--- src/rtl/pc_gen.sv ---
// Fetch-stage PC generator: picks the next PC from exception, branch, jump or sequential sources,
// and buffers redirects that arrive during a fetch stall so they are applied on release.
module pc_gen #(
    parameter int              PC_W     = 7,
    parameter logic [PC_W-1:0] RESET_PC = '0,
    parameter int              STEP     = 1,
    parameter logic [PC_W-1:0] EXC_VEC  = 7'h78
) (
    input  logic            clk,
    input  logic            rst,
    input  logic            stall_f,
    input  logic            exc_en,
    input  logic            br_en,
    input  logic [PC_W-1:0] br_target,
    input  logic            jmp_en,
    input  logic [PC_W-1:0] jmp_target,
    output logic [PC_W-1:0] pcf,
    output logic [PC_W-1:0] pc_plus,
    output logic            pcf_valid,
    output logic            redir_taken,
    output logic            redir_pending
);

    typedef enum logic [1:0] {
        PRIO_NONE = 2'd0,
        PRIO_JMP  = 2'd1,
        PRIO_BR   = 2'd2,
        PRIO_EXC  = 2'd3
    } prio_t;

    localparam logic [PC_W-1:0] STEP_W = PC_W'(STEP);

    prio_t           live_prio;
    logic [PC_W-1:0] live_target;
    logic            take_live;

    prio_t           pend_prio, pend_prio_nxt;
    logic [PC_W-1:0] pend_target, pend_target_nxt;
    logic            pend_valid, pend_valid_nxt;
    logic [PC_W-1:0] pcf_nxt;
    logic            redir_taken_nxt;

    assign pc_plus       = pcf + STEP_W;
    assign redir_pending = pend_valid;

    always_comb begin
        live_prio   = PRIO_NONE;
        live_target = '0;
        if (exc_en) begin
            live_prio   = PRIO_EXC;
            live_target = EXC_VEC;
        end else if (br_en) begin
            live_prio   = PRIO_BR;
            live_target = br_target;
        end else if (jmp_en) begin
            live_prio   = PRIO_JMP;
            live_target = jmp_target;
        end
    end

    // An empty slot has prio NONE, so any live request wins against it; ties go to the newer request.
    assign take_live = (live_prio != PRIO_NONE) && (live_prio >= pend_prio);

    always_comb begin
        pcf_nxt         = pcf;
        redir_taken_nxt = 1'b0;
        pend_valid_nxt  = pend_valid;
        pend_target_nxt = pend_target;
        pend_prio_nxt   = pend_prio;

        if (stall_f) begin
            if (take_live) begin
                pend_valid_nxt  = 1'b1;
                pend_target_nxt = live_target;
                pend_prio_nxt   = live_prio;
            end
        end else begin
            if (take_live) begin
                pcf_nxt         = live_target;
                redir_taken_nxt = 1'b1;
            end else if (pend_valid) begin
                pcf_nxt         = pend_target;
                redir_taken_nxt = 1'b1;
            end else begin
                pcf_nxt = pc_plus;
            end
            pend_valid_nxt  = 1'b0;
            pend_target_nxt = '0;
            pend_prio_nxt   = PRIO_NONE;
        end
    end

    always_ff @(posedge clk or posedge rst) begin
        if (rst) begin
            pcf         <= RESET_PC;
            pcf_valid   <= 1'b0;
            redir_taken <= 1'b0;
            pend_valid  <= 1'b0;
            pend_target <= '0;
            pend_prio   <= PRIO_NONE;
        end else begin
            pcf         <= pcf_nxt;
            pcf_valid   <= 1'b1;
            redir_taken <= redir_taken_nxt;
            pend_valid  <= pend_valid_nxt;
            pend_target <= pend_target_nxt;
            pend_prio   <= pend_prio_nxt;
        end
    end

endmodule

--- config.mk ---
export PLATFORM = ihp-sg13g2
export DESIGN_NAME = pc_gen
export DESIGN_NICKNAME = d
export VERILOG_FILES = /design/src/rtl/pc_gen.sv
export SDC_FILE = /design/constraint.sdc
export NUM_CORES = 1
export LEC_CHECK = 0
export BUFFER_PORTS_ARGS = -buffer_cell sg13g2_buf_2
export CAP_MARGIN = 20
export CORE_MARGIN = 35
export CORE_UTILIZATION = 45
export DETAILED_ROUTE_END_ITERATION = 8
export PLACE_DENSITY = 0.81
export REMOVE_ABC_BUFFERS = 1
export SLEW_MARGIN = 20
export SYNTH_ARGS = -nofsm -noshare
export SYNTH_HDL_FRONTEND = slang
export SYNTH_SLANG_ARGS = --single-unit
--- constraint.sdc ---
create_clock -name clk -period 1.1 [get_ports clk]
set_clock_uncertainty 0.1 [all_clocks]
set_input_delay 0.22 -clock clk [delete_from_list [all_inputs] [get_ports clk]]
set_output_delay 0.22 -clock clk [all_outputs]
set_load 0.05 [all_outputs]
== Word-level counts from Yosys, hierarchy flattened ==
Cells that the tools add are included.

* Input port bits: 20
* Bits in latches: 0
* Bits in registers: 19
* Memories: 0
* ROM bits: 0
* Memory bits (writable): 0

* Bitwise gates (word level): 0
* Shift operators: 0
* Reduce and logical (&&, ||, !) cells: 2
* Divide/modulo/power cells: 0
* $lt $le $gt $ge: 1
* Multiplexer cells: 17
* Multipliers: 0
* Add/subtract/negate cells: 1
* Eq/ne operators: 1

{| class="wikitable"
|+ Operators by type and width
! cell !! count
|-
| $mux W7 || 7
|-
| $mux W2 || 4
|-
| $add A7 B1 Y7 const B || 1
|-
| $mux W1 || 6
|-
| $ge A2 B2 Y1 || 1
|-
| $ne A2 B1 Y1 const B || 1
|-
| $reduce_bool A2 Y1 || 1
|-
| $logic_and A1 B1 Y1 || 1
|}

== Longest topological paths before layout ==
Gate-level depths: netlist of run 1.

* Depth after elaboration: 7
* Mapped depth: 7
* Depth with buffers taken out: 5

== Worst setup path before layout of run 1 ==
OpenSTA, ideal clock, no wires.

* Path kind: register -> output
* Start: reg pcf[0]
* End: out pc_plus[6]
* Path slack: -0.354 ns
* Data arrival time: 1.134 ns
* Path buffers: 0
* Cell stages (with the launch flop): 4
* Required time: 0.780 ns
* Path through: dfrbpq_1 and4_1 nand3_1 xnor2_1

* Cells in the longest elaborated chain, start to end: 1

{| class="wikitable"
|+ Ends and longest elaborated chain
! item !! line !! text
|-
| start: declaration || 17 || <nowiki>output logic [PC_W-1:0] pcf,</nowiki>
|-
| start signal: assignment || 102 || <nowiki>pcf <= pcf_nxt;</nowiki>
|-
| $add A7 B1 Y7 || 43 || <nowiki>assign pc_plus = pcf + STEP_W;</nowiki>
|-
| end: declaration || 18 || <nowiki>output logic [PC_W-1:0] pc_plus,</nowiki>
|}

Every way passes these cells.

== Worst setup path in the final report of run 1 ==
* Start: reg pcf[1]
* End: out pc_plus[6]

Same word-level chain as after synthesis.

==> reports/results.tsv, run 1 <==
stage	metric	value	unit
route	antenna-violating nets left	0	
sta	final number of hold-violating endpoints	0	
worst_setup_path	peak fanout along the critical path	4	
floorplan	Vert. Die Dim	136	um
status	failing checks	setup timing	
placed_design	HPWL after detailed placement	4320	um
route	Routed Metal4 length	206	um
floorplan	number of tap cells inserted	0	
floorplan	Top Ports	37	
finish	Post-layout nets	223	
logic_synthesis	Synth Warn #	1	
flow_run	max_cap viols	0	
placed_design	post-placement cell area	2450	um^2
floorplan	number of placement rows	16	
grt	number of global-route vias before repair	1177	
clock_network	Num Clock Sinks	19	
route	DR WL Metal3	2420	um
floorplan	starting density of the core	0.497	
worst_setup_path	number of buffers and inverters on the critical path	1	
logic_synthesis	post-synthesis cell count	124	
grt	maximum number of pins on one net before global-route repair	9	
sta	slew at the pin with the worst max-slew slack	168	ps
worst_setup_path	endpoint required time on the critical path	780	ps
finish	most frequent cells in the layout	44 x buf_2, 26 x buf_1, 16 x dfrbpq_1	
grt	total routing resource utilization after global routing	0.0396	
floorplan	Die Outline Area	18600	um^2
clock_network	root buf cell	buf_2	
finish	most frequent standard cell in the layout excluding fill and tap cells	buf_2	
sta	max_slew headroom	0.933	
worst_setup_path	kind of critical path	reg -> out	
route	total DRC errors in the routed layout	0	
clock_network	hold-fix buffers at CTS	0	
route	final routed wire length divided by cell count	27.0	um
power_and_ir_drop	Comb pwr share	0.337	
sta	final period demand of the worst path	1280	ps
finish	share of cells above drive strength 1	0.361	
route	Routed Wire Length	5450	um
route	violation count after the first detailed-routing iteration	101	
route	drt pass-1 iters	4	
sta	Final Setup Violations	8	
floorplan	core region area	3980	um^2
sta	Slew Viols, Final	0	
placed_design	quantity of I/O buffers inserted on ports	36	
clock_network	clock-pin slew reported for the worst setup and hold paths after clock tree synthesis	60	ps
power_and_ir_drop	power density of the placed cells	677	nW/um^2
logic_synthesis	Seq cells post-synth	19	
sta	setup tns final	-730	ps
grt	residual overflow from global routing	0	
finish	area overhead of the layout relative to synthesis	42.9	%
clock_network	buffers from clock root to sink, at most	2	
logic_synthesis	share of the yosys chip area belonging to registers	0.471	
sta	PnR worst setup slack	-179	ps
worst_setup_path	cell with the largest stage delay on the worst path	dfrbpq_2	
power_and_ir_drop	net switching fraction of the power	0.280	
clock_network	worst-skew pair later-pin latency	190	ps
worst_setup_path	Top Family by Delay on Critical Path	simple AND/OR/NAND/NOR gates	
min_path	worst min path class	in -> reg	
route	Metal2 Routed Length	2820	um
worst_setup_path	Critical Path, Cell by Cell	and4_2 > nand3_1 > xnor2_1 > buf_4	
clock_network	maximum level of the CTS H-tree	2	
worst_setup_path	CP arrival	960	ps
worst_setup_path	delay of the slowest critical-path stage	200	ps
clock_network	number of clock buffers inserted by TritonCTS	5	
route	via count	1140	
status	outcome	complete, but fails checks	
grt	global-route wire length before repair	7790	um
finish	Finished Cell Area	2820	um^2
sta	number of max-fanout violations in the final report	0	
power_and_ir_drop	Leak	92.4	nW
floorplan	Die Span X	136	um
sta	period utilisation layout	1.16	
logic_synthesis	Post-Synthesis Cell Area	1980	um^2
power_and_ir_drop	Max VDD drop	0.00399	V
power_and_ir_drop	internal power of the cells	1.38	mW
sta	RSZ-0062 raised after global routing	true	
power_and_ir_drop	register share of total power	0.537	
grt	initial antenna violation count	0	
power_and_ir_drop	switching power summed over all nets	535	uW
sta	maximum operating frequency	782	MHz
logic_synthesis	Mean Syn Cell Area	15.9	um^2
route	vias per std cell	5.64	
finish	fill cell count	193	
finish	ANT cells	0	
worst_setup_path	kind of end point of the critical path	output pin	
logic_synthesis	number of distinct library cell variants in the gate-level netlist after synthesis	29	
placed_design	routability cong.	0.536	
worst_setup_path	startpoint types	flip-flop	
clock_network	TritonCTS clock tree	done	
power_and_ir_drop	proportion of power drawn by the clock network	0.126	
==> layer usage <==
| layer | share of wire | GRT usage |
|---|---|---|
| Metal2 | 0.52 | 0.0971 |
| Metal3 | 0.44 | 0.0637 |
| Metal4 | 0.038 | 0.00124 |
| Metal5 | 0 | 0 |
==> repair_timing <==
action,4_1_cts,5_1_grt
resized for setup,23,15
endpoints found under the setup margin,8,18
pin swaps,12,12
setup buffers,15,4
==> worst paths after layout <==
path | depth (start not counted) | slack, ps | from | to
hold reg to reg | 2 | 230 | pend_target[1] | pend_target[1]
setup reg to reg | 7 | -30 | pcf[2] | pcf[3]
setup / recovery | 4 | -180 | pcf[1] | pc_plus[6]
min in group asynchronous | 2 | 210 | rst | pcf[1]
max in group asynchronous | 3 | 480 | rst | pcf[6]
hold / removal | 2 | 100 | stall_f | pcf[4]
==> synthesized netlist by cell type, drive strengths merged <==
master,n,area [um^2]
a21oi,14,127
buf,7,102
nor2b,4,39.9
a22oi,10,108
and2,2,18.1
and3,2,25.4
nand3,3,27.2
tiehi,1,7.26
nor2,16,120
inv,11,59.9
or2,2,18.1
xnor2,4,58.1
o21ai,9,81.6
a221oi,2,29.0
nand3b,1,12.7
mux2,3,54.4
nor3,3,34.5
and4,1,14.5
nand2,3,21.8
dfrbpq,19,931
xor2,1,14.5
a21o,4,50.8
nand2b,1,9.07
nor4,1,10.9
==> kinds of logic after synthesis <==
family	synth area share
compound gates	0.201
flops	0.471
mux	0.0276
buf+inv	0.0817
xor+xnor	0.0367
other cells	0.00367
simple gates	0.178
==> state kept, by name, indices dropped and copies added, names as in the netlist <==
name,count
pcf,7
pcf_valid,1
pend_prio,2
pend_target,7
redir_pending,1
redir_taken,1
==> stage by stage <==
| step | std cells | util | setup WS [ps] | hold WS (ps) | power, mW |
|---|---|---|---|---|---|
| floorplan | 117 | - | -355 | 183 | 1.34 |
| global placement | 181 | 0.617 | -14.3 | 202 | 1.53 |
| detailed placement | 181 | 0.617 | -73.2 | 216 | 1.54 |
| CTS | 202 | 0.693 | -183 | 89.1 | 1.90 |
| global route | 202 | 0.710 | -263 | 90.6 | 1.99 |
| finish | 202 | 0.710 | -179 | 96.0 | 1.91 |
==> cell type report <==
type / instances / area (um^2) / area share
Sequential cell: 19 / 936 / 0.332
Multi-Input combinational cell: 86 / 924 / 0.327
Timing Repair Buffer: 79 / 846 / 0.299
Inverter: 11 / 59.9 / 0.0212
Clock buffer: 5 / 45.4 / 0.0161
Tie cell: 1 / 7.26 / 0.00257
Clock inverter: 1 / 5.44 / 0.00193
==> power groups by stage <==
stage	sequential, mW	clock [mW]	combinational (mW)
floorplan	1.11	0	0.229
CTS	1.02	0.247	0.626
finish	1.03	0.240	0.645
global route	1.03	0.273	0.686
global placement	1.03	0	0.494
detailed placement	1.04	0	0.507
(Power assumes the default switching activity.)
==> run 2: changes to the inputs <==
RECOVER_POWER = 100   (was default)
==> run 2 against run 1 <==
  * The flow still finishes with violations (setup timing)
  * Die area stayed put
  * Sequential share of layout area increased by 0.34 points
  * Combinational power is 2% lower
  * Final cell count unchanged
  * Sequential power barely moved
  * Global-route usage unchanged
  * Count of clock-buffer cells in the layout is the same
  * Clock power is essentially flat
  * Largest power group unchanged
  * Setup slack hardly changed
==> reports/results.tsv, run 2 (same netlist as run 1, synthesis figures left out) <==
stage	metric	value	unit	change
worst_setup_path	peak fanout along the critical path	4		unchanged
floorplan	core region area	3980	um^2	unchanged
finish	share of cells above drive strength 1	0.322		-0.0396
placed_design	cell count after placement	181		unchanged
grt	number of global-route vias before repair	1177		unchanged
worst_setup_path	delay of the slowest critical-path stage	200	ps	about the same
clock_network	Num Clock Sinks	19		unchanged
route	Routed Metal4 length	145	um	-30%
placed_design	HPWL after detailed placement	4320	um	unchanged
floorplan	Die Span X	136	um	unchanged
route	violation count after the first detailed-routing iteration	108		+6.9%
power_and_ir_drop	net switching fraction of the power	0.281		+0.000569
finish	share of the core filled with cells	0.701		-0.00867
route	drt pass-1 iters	4		unchanged
grt	initial antenna violation count	0		unchanged
flow_run	max_cap viols	0		unchanged
sta	period utilisation layout	1.16		about the same
sta	PnR worst setup slack	-179	ps	+0.0190 ps
power_and_ir_drop	register share of total power	0.540		+0.003
route	Routed Wire Length	5420	um	-0.55%
sta	max_slew headroom	0.893		-0.0403
placed_design	quantity of I/O buffers inserted on ports	36		unchanged
finish	Post-layout nets	223		unchanged
worst_setup_path	Critical Path, Cell by Cell	and4_2 > nand3_1 > xnor2_1 > buf_4		
floorplan	Die Outline Area	18600	um^2	unchanged
sta	RSZ-0062 raised after global routing	true		
clock_network	number of clock buffers inserted by TritonCTS	5		unchanged
finish	area overhead of the layout relative to synthesis	41.1	%	
clock_network	buffers from clock root to sink, at most	2		unchanged
worst_setup_path	startpoint types	flip-flop		
worst_setup_path	kind of end point of the critical path	output pin		
min_path	worst min path class	in -> reg		
status	failing checks	setup timing		
placed_design	routability cong.	0.536		unchanged
finish	FF/Latch Area	934	um^2	-0.19%
worst_setup_path	kind of critical path	reg -> out		
finish	ANT cells	0		unchanged
finish	most frequent standard cell in the layout excluding fill and tap cells	buf_2		
finish	Top Registers	pcf (7), pend_target (7), pend_prio (2)		
route	via count	1139		-0.088%
grt	global-route wire length before repair	7790	um	unchanged
clock_network	clock-pin slew reported for the worst setup and hold paths after clock tree synthesis	60	ps	about the same
sta	slew at the pin with the worst max-slew slack	269	ps	+101 ps
finish	fill cell count	192		-0.52%
route	final routed wire length divided by cell count	26.8	um	-0.55%
grt	total routing resource utilization after global routing	0.0396		unchanged
clock_network	TritonCTS clock tree	done		
route	Metal2 Routed Length	2840	um	+0.64%
floorplan	number of tap cells inserted	0		unchanged
sta	number of max-fanout violations in the final report	0		unchanged
worst_setup_path	cell with the largest stage delay on the worst path	dfrbpq_2		
sta	maximum operating frequency	782	MHz	about the same
route	total DRC errors in the routed layout	0		unchanged
sta	final period demand of the worst path	1280	ps	-0.0190 ps
power_and_ir_drop	Comb pwr share	0.334		-0.003
clock_network	hold-fix buffers at CTS	0		unchanged
floorplan	Vert. Die Dim	136	um	unchanged
route	DR WL Metal3	2430	um	+0.54%
power_and_ir_drop	proportion of power drawn by the clock network	0.126		about the same
floorplan	starting density of the core	0.497		unchanged
finish	non-filler instance count after layout	202		unchanged
power_and_ir_drop	Final Total Pwr	1.90	mW	-0.66%
worst_setup_path	CP arrival	960	ps	about the same
clock_network	root buf cell	buf_2		
power_and_ir_drop	Leak	94.0	nW	+1.7%
status	outcome	complete, but fails checks		
clock_network	maximum level of the CTS H-tree	2		unchanged
placed_design	worst slack at placement	-73.2	ps	unchanged
power_and_ir_drop	power density of the placed cells	681	nW/um^2	+0.56%
finish	most frequent cells in the layout	39 x buf_2, 33 x buf_1, 17 x dfrbpq_1		
finish	Multi-input gate area	924	um^2	unchanged
floorplan	number of placement rows	16		unchanged
sta	tightest hold margin	97.7	ps	+1.70 ps
grt	residual overflow from global routing	0		unchanged
sta	Final Setup Violations	10		+2
worst_setup_path	endpoint required time on the critical path	780	ps	about the same
power_and_ir_drop	internal power of the cells	1.37	mW	-0.74%
sta	Slew Viols, Final	0		unchanged
sta	final number of hold-violating endpoints	0		unchanged
grt	maximum number of pins on one net before global-route repair	9		unchanged
floorplan	Top Ports	37		unchanged
clock_network	worst-skew pair later-pin latency	190	ps	about the same
route	vias per std cell	5.64		about the same
power_and_ir_drop	Max VDD drop	0.00380	V	-4.7%
power_and_ir_drop	switching power summed over all nets	533	uW	-0.46%
route	antenna-violating nets left	0		unchanged
run 2: cell count changes in the layout (fill, tap and decap cells not counted):
cell,before,now
dfrbpq_1,16,17
buf_1,26,33
buf_8,11,10
buf_2,44,39
dfrbpq_2,3,2
buf_4,3,2
run 2: metal layers:
layer / GRT usage / vias up / share of wire
Metal5: 0 / - / 0
Metal3: 0.0637 / 32 / 0.45
Metal1: - / 599 / -
Metal2: 0.0971 / 508 / 0.52
Metal4: 0.00124 / 0 / 0.027
run 2: area by class of cell:
cell class              instances  share of cell area
flip-flops and latches         19               0.335
multi-input cells              86               0.331
repair buffers                 79               0.291
inverters                      11              0.0215
clock buffers                   5              0.0163
tie cells                       1             0.00260
clock inverters                 1             0.00195
run 2: final timing paths:
path	from	end	slack, ps	depth (start not counted)
setup / recovery	pcf[1]	pc_plus[6]	-180	4
min in group asynchronous	rst	pcf[1]	200	2
hold / removal	stall_f	pcf[4]	100	2
max in group asynchronous	rst	pcf[0]	360	3
setup reg to reg	pend_prio[1]	pcf[6]	-50	6
hold reg to reg	pend_target[1]	pend_target[1]	230	2
run 2: repair_timing:
item	CTS	global route
pin swaps	12	12
resized for setup	23	15
setup buffers	15	4
setup endpoints to repair	8	18
run 2: critical path: cells and delay by family (launching register included):
family                    cells  cell delay (ps)
buffers and inverters         1              150
xor gates and xnor gates      1              100
and+or+nand+nor               2              320
DFF                           1              200
run 2: stage by stage:
stage / setup TNS [ps] / instance area [um^2]
detailed placement: -357 / 2450
CTS: -1000 / 2750
floorplan: -2670 / 1870
global placement: -36.4 / 2450
finish: -821 / 2790
global route: -1720 / 2790
run 2: power by group through the flow:
stage                     Sequential (mW)  Clock, mW  Combinational, mW
after floorplan                      1.11          0              0.229
after global placement               1.03          0              0.494
after detailed placement             1.04          0              0.507
after CTS                            1.02      0.247              0.626
after global routing                 1.03      0.273              0.676
final                                1.03      0.239              0.634
==> run 3: changes to the inputs <==
BUFFER_PORTS_ARGS = -buffer_cell sg13g2_buf_4   (was -buffer_cell sg13g2_buf_2)
==> run 3 against run 2 <==
  * The flow still finishes with violations (setup timing)
  * Clock power up 4%
  * Non-clock buffer count grew 5
  * Sequential power about the same
  * Sequential share of layout area down 2.2 points
  * First-iteration DRC count decreased by 15%
  * Count of clock-buffer cells in the layout unchanged
  * Worst hold slack improved by 17 ps
  * Power increased by 3.3%
  * Die area did not move
  * Sequential cell count is the same
  * Global-route usage rose by 0.25 points
  * Largest power group unchanged
  * Highest routed layer unchanged
==> reports/results.tsv, run 3 (same netlist as run 1, synthesis figures left out) <==
stage	metric	value	unit	change
status	outcome	complete, but fails checks		
status	failing checks	setup timing		
worst_setup_path	kind of end point of the critical path	output pin		
clock_network	TritonCTS clock tree	done		
placed_design	quantity of I/O buffers inserted on ports	36		unchanged
route	via count	1219		+7.0%
finish	share of cells above drive strength 1	0.314		-0.00777
floorplan	starting density of the core	0.497		unchanged
route	DR WL Metal3	2520	um	+3.5%
finish	Multi-input gate area	947	um^2	+2.6%
finish	FF/Latch Area	934	um^2	unchanged
sta	Final Setup Violations	10		unchanged
flow_run	max_cap viols	0		unchanged
finish	Post-layout nets	228		+2.2%
route	Metal2 Routed Length	2910	um	+2.4%
clock_network	Num Clock Sinks	19		unchanged
floorplan	Die Span X	136	um	unchanged
floorplan	core region area	3980	um^2	unchanged
sta	RSZ-0062 raised after global routing	true		
finish	ANT cells	0		unchanged
route	drt pass-1 iters	4		unchanged
clock_network	buffers from clock root to sink, at most	2		unchanged
floorplan	Die Outline Area	18600	um^2	unchanged
worst_setup_path	endpoint required time on the critical path	780	ps	about the same
grt	maximum number of pins on one net before global-route repair	9		unchanged
grt	number of global-route vias before repair	1153		-2.0%
grt	residual overflow from global routing	0		unchanged
route	antenna-violating nets left	0		unchanged
power_and_ir_drop	Leak	85.8	nW	-8.8%
sta	max_slew headroom	0.904		+0.0117
finish	most frequent cells in the layout	42 x buf_1, 22 x buf_4, 17 x dfrbpq_1		
placed_design	routability cong.	0.537		about the same
finish	share of the core filled with cells	0.751		+0.0497
sta	PnR worst setup slack	-211	ps	-32.2 ps
clock_network	root buf cell	buf_2		
worst_setup_path	cell with the largest stage delay on the worst path	and4_2		
worst_setup_path	Critical Path, Cell by Cell	and4_2 > buf_1 > a21oi_2 > or2_1 > buf_8		
floorplan	Top Ports	37		unchanged
route	Routed Metal4 length	254	um	+75%
worst_setup_path	startpoint types	flip-flop		
route	total DRC errors in the routed layout	0		unchanged
min_path	worst min path class	in -> reg		
route	vias per std cell	5.89		+4.4%
sta	period utilisation layout	1.19		+0.0292
sta	final period demand of the worst path	1310	ps	+32.2 ps
placed_design	HPWL after detailed placement	4530	um	+4.9%
route	final routed wire length divided by cell count	27.4	um	+2.3%
floorplan	number of placement rows	16		unchanged
power_and_ir_drop	power density of the placed cells	657	nW/um^2	-3.5%
worst_setup_path	CP arrival	990	ps	+30 ps
grt	global-route wire length before repair	8270	um	+6.1%
finish	most frequent standard cell in the layout excluding fill and tap cells	buf_1		
clock_network	clock-pin slew reported for the worst setup and hold paths after clock tree synthesis	70	ps	about the same
sta	Slew Viols, Final	0		unchanged
clock_network	number of clock buffers inserted by TritonCTS	5		unchanged
sta	number of max-fanout violations in the final report	0		unchanged
sta	maximum operating frequency	763	MHz	-2.5%
finish	Top Registers	pcf (7), pend_target (7), pend_prio (2)		
grt	initial antenna violation count	0		unchanged
worst_setup_path	kind of critical path	reg -> out		
finish	fill cell count	184		-4.2%
worst_setup_path	number of buffers and inverters on the critical path	2		+1
sta	final number of hold-violating endpoints	0		unchanged
clock_network	maximum level of the CTS H-tree	2		unchanged
worst_setup_path	delay of the slowest critical-path stage	220	ps	+20 ps
route	Routed Wire Length	5680	um	+4.8%
placed_design	worst slack at placement	-86.6	ps	-13.4 ps
route	violation count after the first detailed-routing iteration	92		-15%
clock_network	worst-skew pair later-pin latency	200	ps	about the same
power_and_ir_drop	Final Total Pwr	1.96	mW	+3.3%
worst_setup_path	peak fanout along the critical path	4		unchanged
finish	area overhead of the layout relative to synthesis	51.1	%	
grt	total routing resource utilization after global routing	0.0421		+0.00246
floorplan	Vert. Die Dim	136	um	unchanged
sta	slew at the pin with the worst max-slew slack	240	ps	-29.4 ps
worst_setup_path	Top Family by Delay on Critical Path	simple AND/OR/NAND/NOR gates		
floorplan	number of tap cells inserted	0		unchanged
sta	setup tns final	-1250	ps	-429 ps
power_and_ir_drop	Max VDD drop	0.00445	V	+17%
[run 3: changes by cell type in the layout (fill, tap and decap cells not counted), moves of 2 or more]
cell     delta
a21oi_1     -3
a21oi_2     +3
buf_1       +9
buf_2      -27
buf_4      +20
buf_8       +2
[run 3: area by class of cell]
| cell class | instances | area share |
|---|---|---|
| Clock inverter | 1 | 0.00182 |
| Multi-Input combinational cell | 86 | 0.317 |
| Sequential cell | 19 | 0.313 |
| Tie cell | 1 | 0.00243 |
| Inverter | 11 | 0.0207 |
| Timing Repair Buffer | 84 | 0.330 |
| Clock buffer | 5 | 0.0152 |
[run 3: worst register-to-register path, delay by kind of cell, from the launching register on]
kind	cells	stage delay, ps
buffers and inverters	5	430
flip-flops	1	190
XOR/XNOR	1	170
AO/OA/AOI/OAI	2	120
multiplexers	1	110
[run 3: power by group]
group,switching [mW],total (mW),internal [mW]
logic,0.373,0.688,0.316
registers,0.0305,1.03,0.995
clock network,0.155,0.249,0.0933
total,0.558,1.96,1.40
[run 3: timing repair]
action	in CTS	in global routing
pin swaps	14	10
resized for setup	26	11
setup buffers	15	8
hold buffers	0	0
endpoints found under the setup margin	10	22
[run 3: metal layers]
metal,global-route usage,part of all wire,vias to the layer above
Metal5,0,0,-
Metal4,0,0.045,0
Metal3,0.0654,0.44,47
Metal2,0.107,0.51,565
Metal1,-,-,607
[run 3: worst paths after layout]
kind	slack (ps)	cells past startpoint	endpoint	start
setup / recovery	-210	5	pc_plus[5]	pcf[0]
hold / removal	110	2	pcf[4]	stall_f
setup reg to reg	-150	9	pcf[1]	pcf[0]
hold reg to reg	220	2	pend_target[2]	pend_target[2]
max in group asynchronous	200	3	pcf[0]	rst
min in group asynchronous	380	2	pcf[3]	rst
[run 3: metrics by stage]
step	cells	cell area, um^2	hold slack, ps
detailed placement	184	2690	203
global route	207	2990	110
finish	207	2990	115
floorplan	117	1870	183
CTS	202	2970	108
global placement	184	2690	197
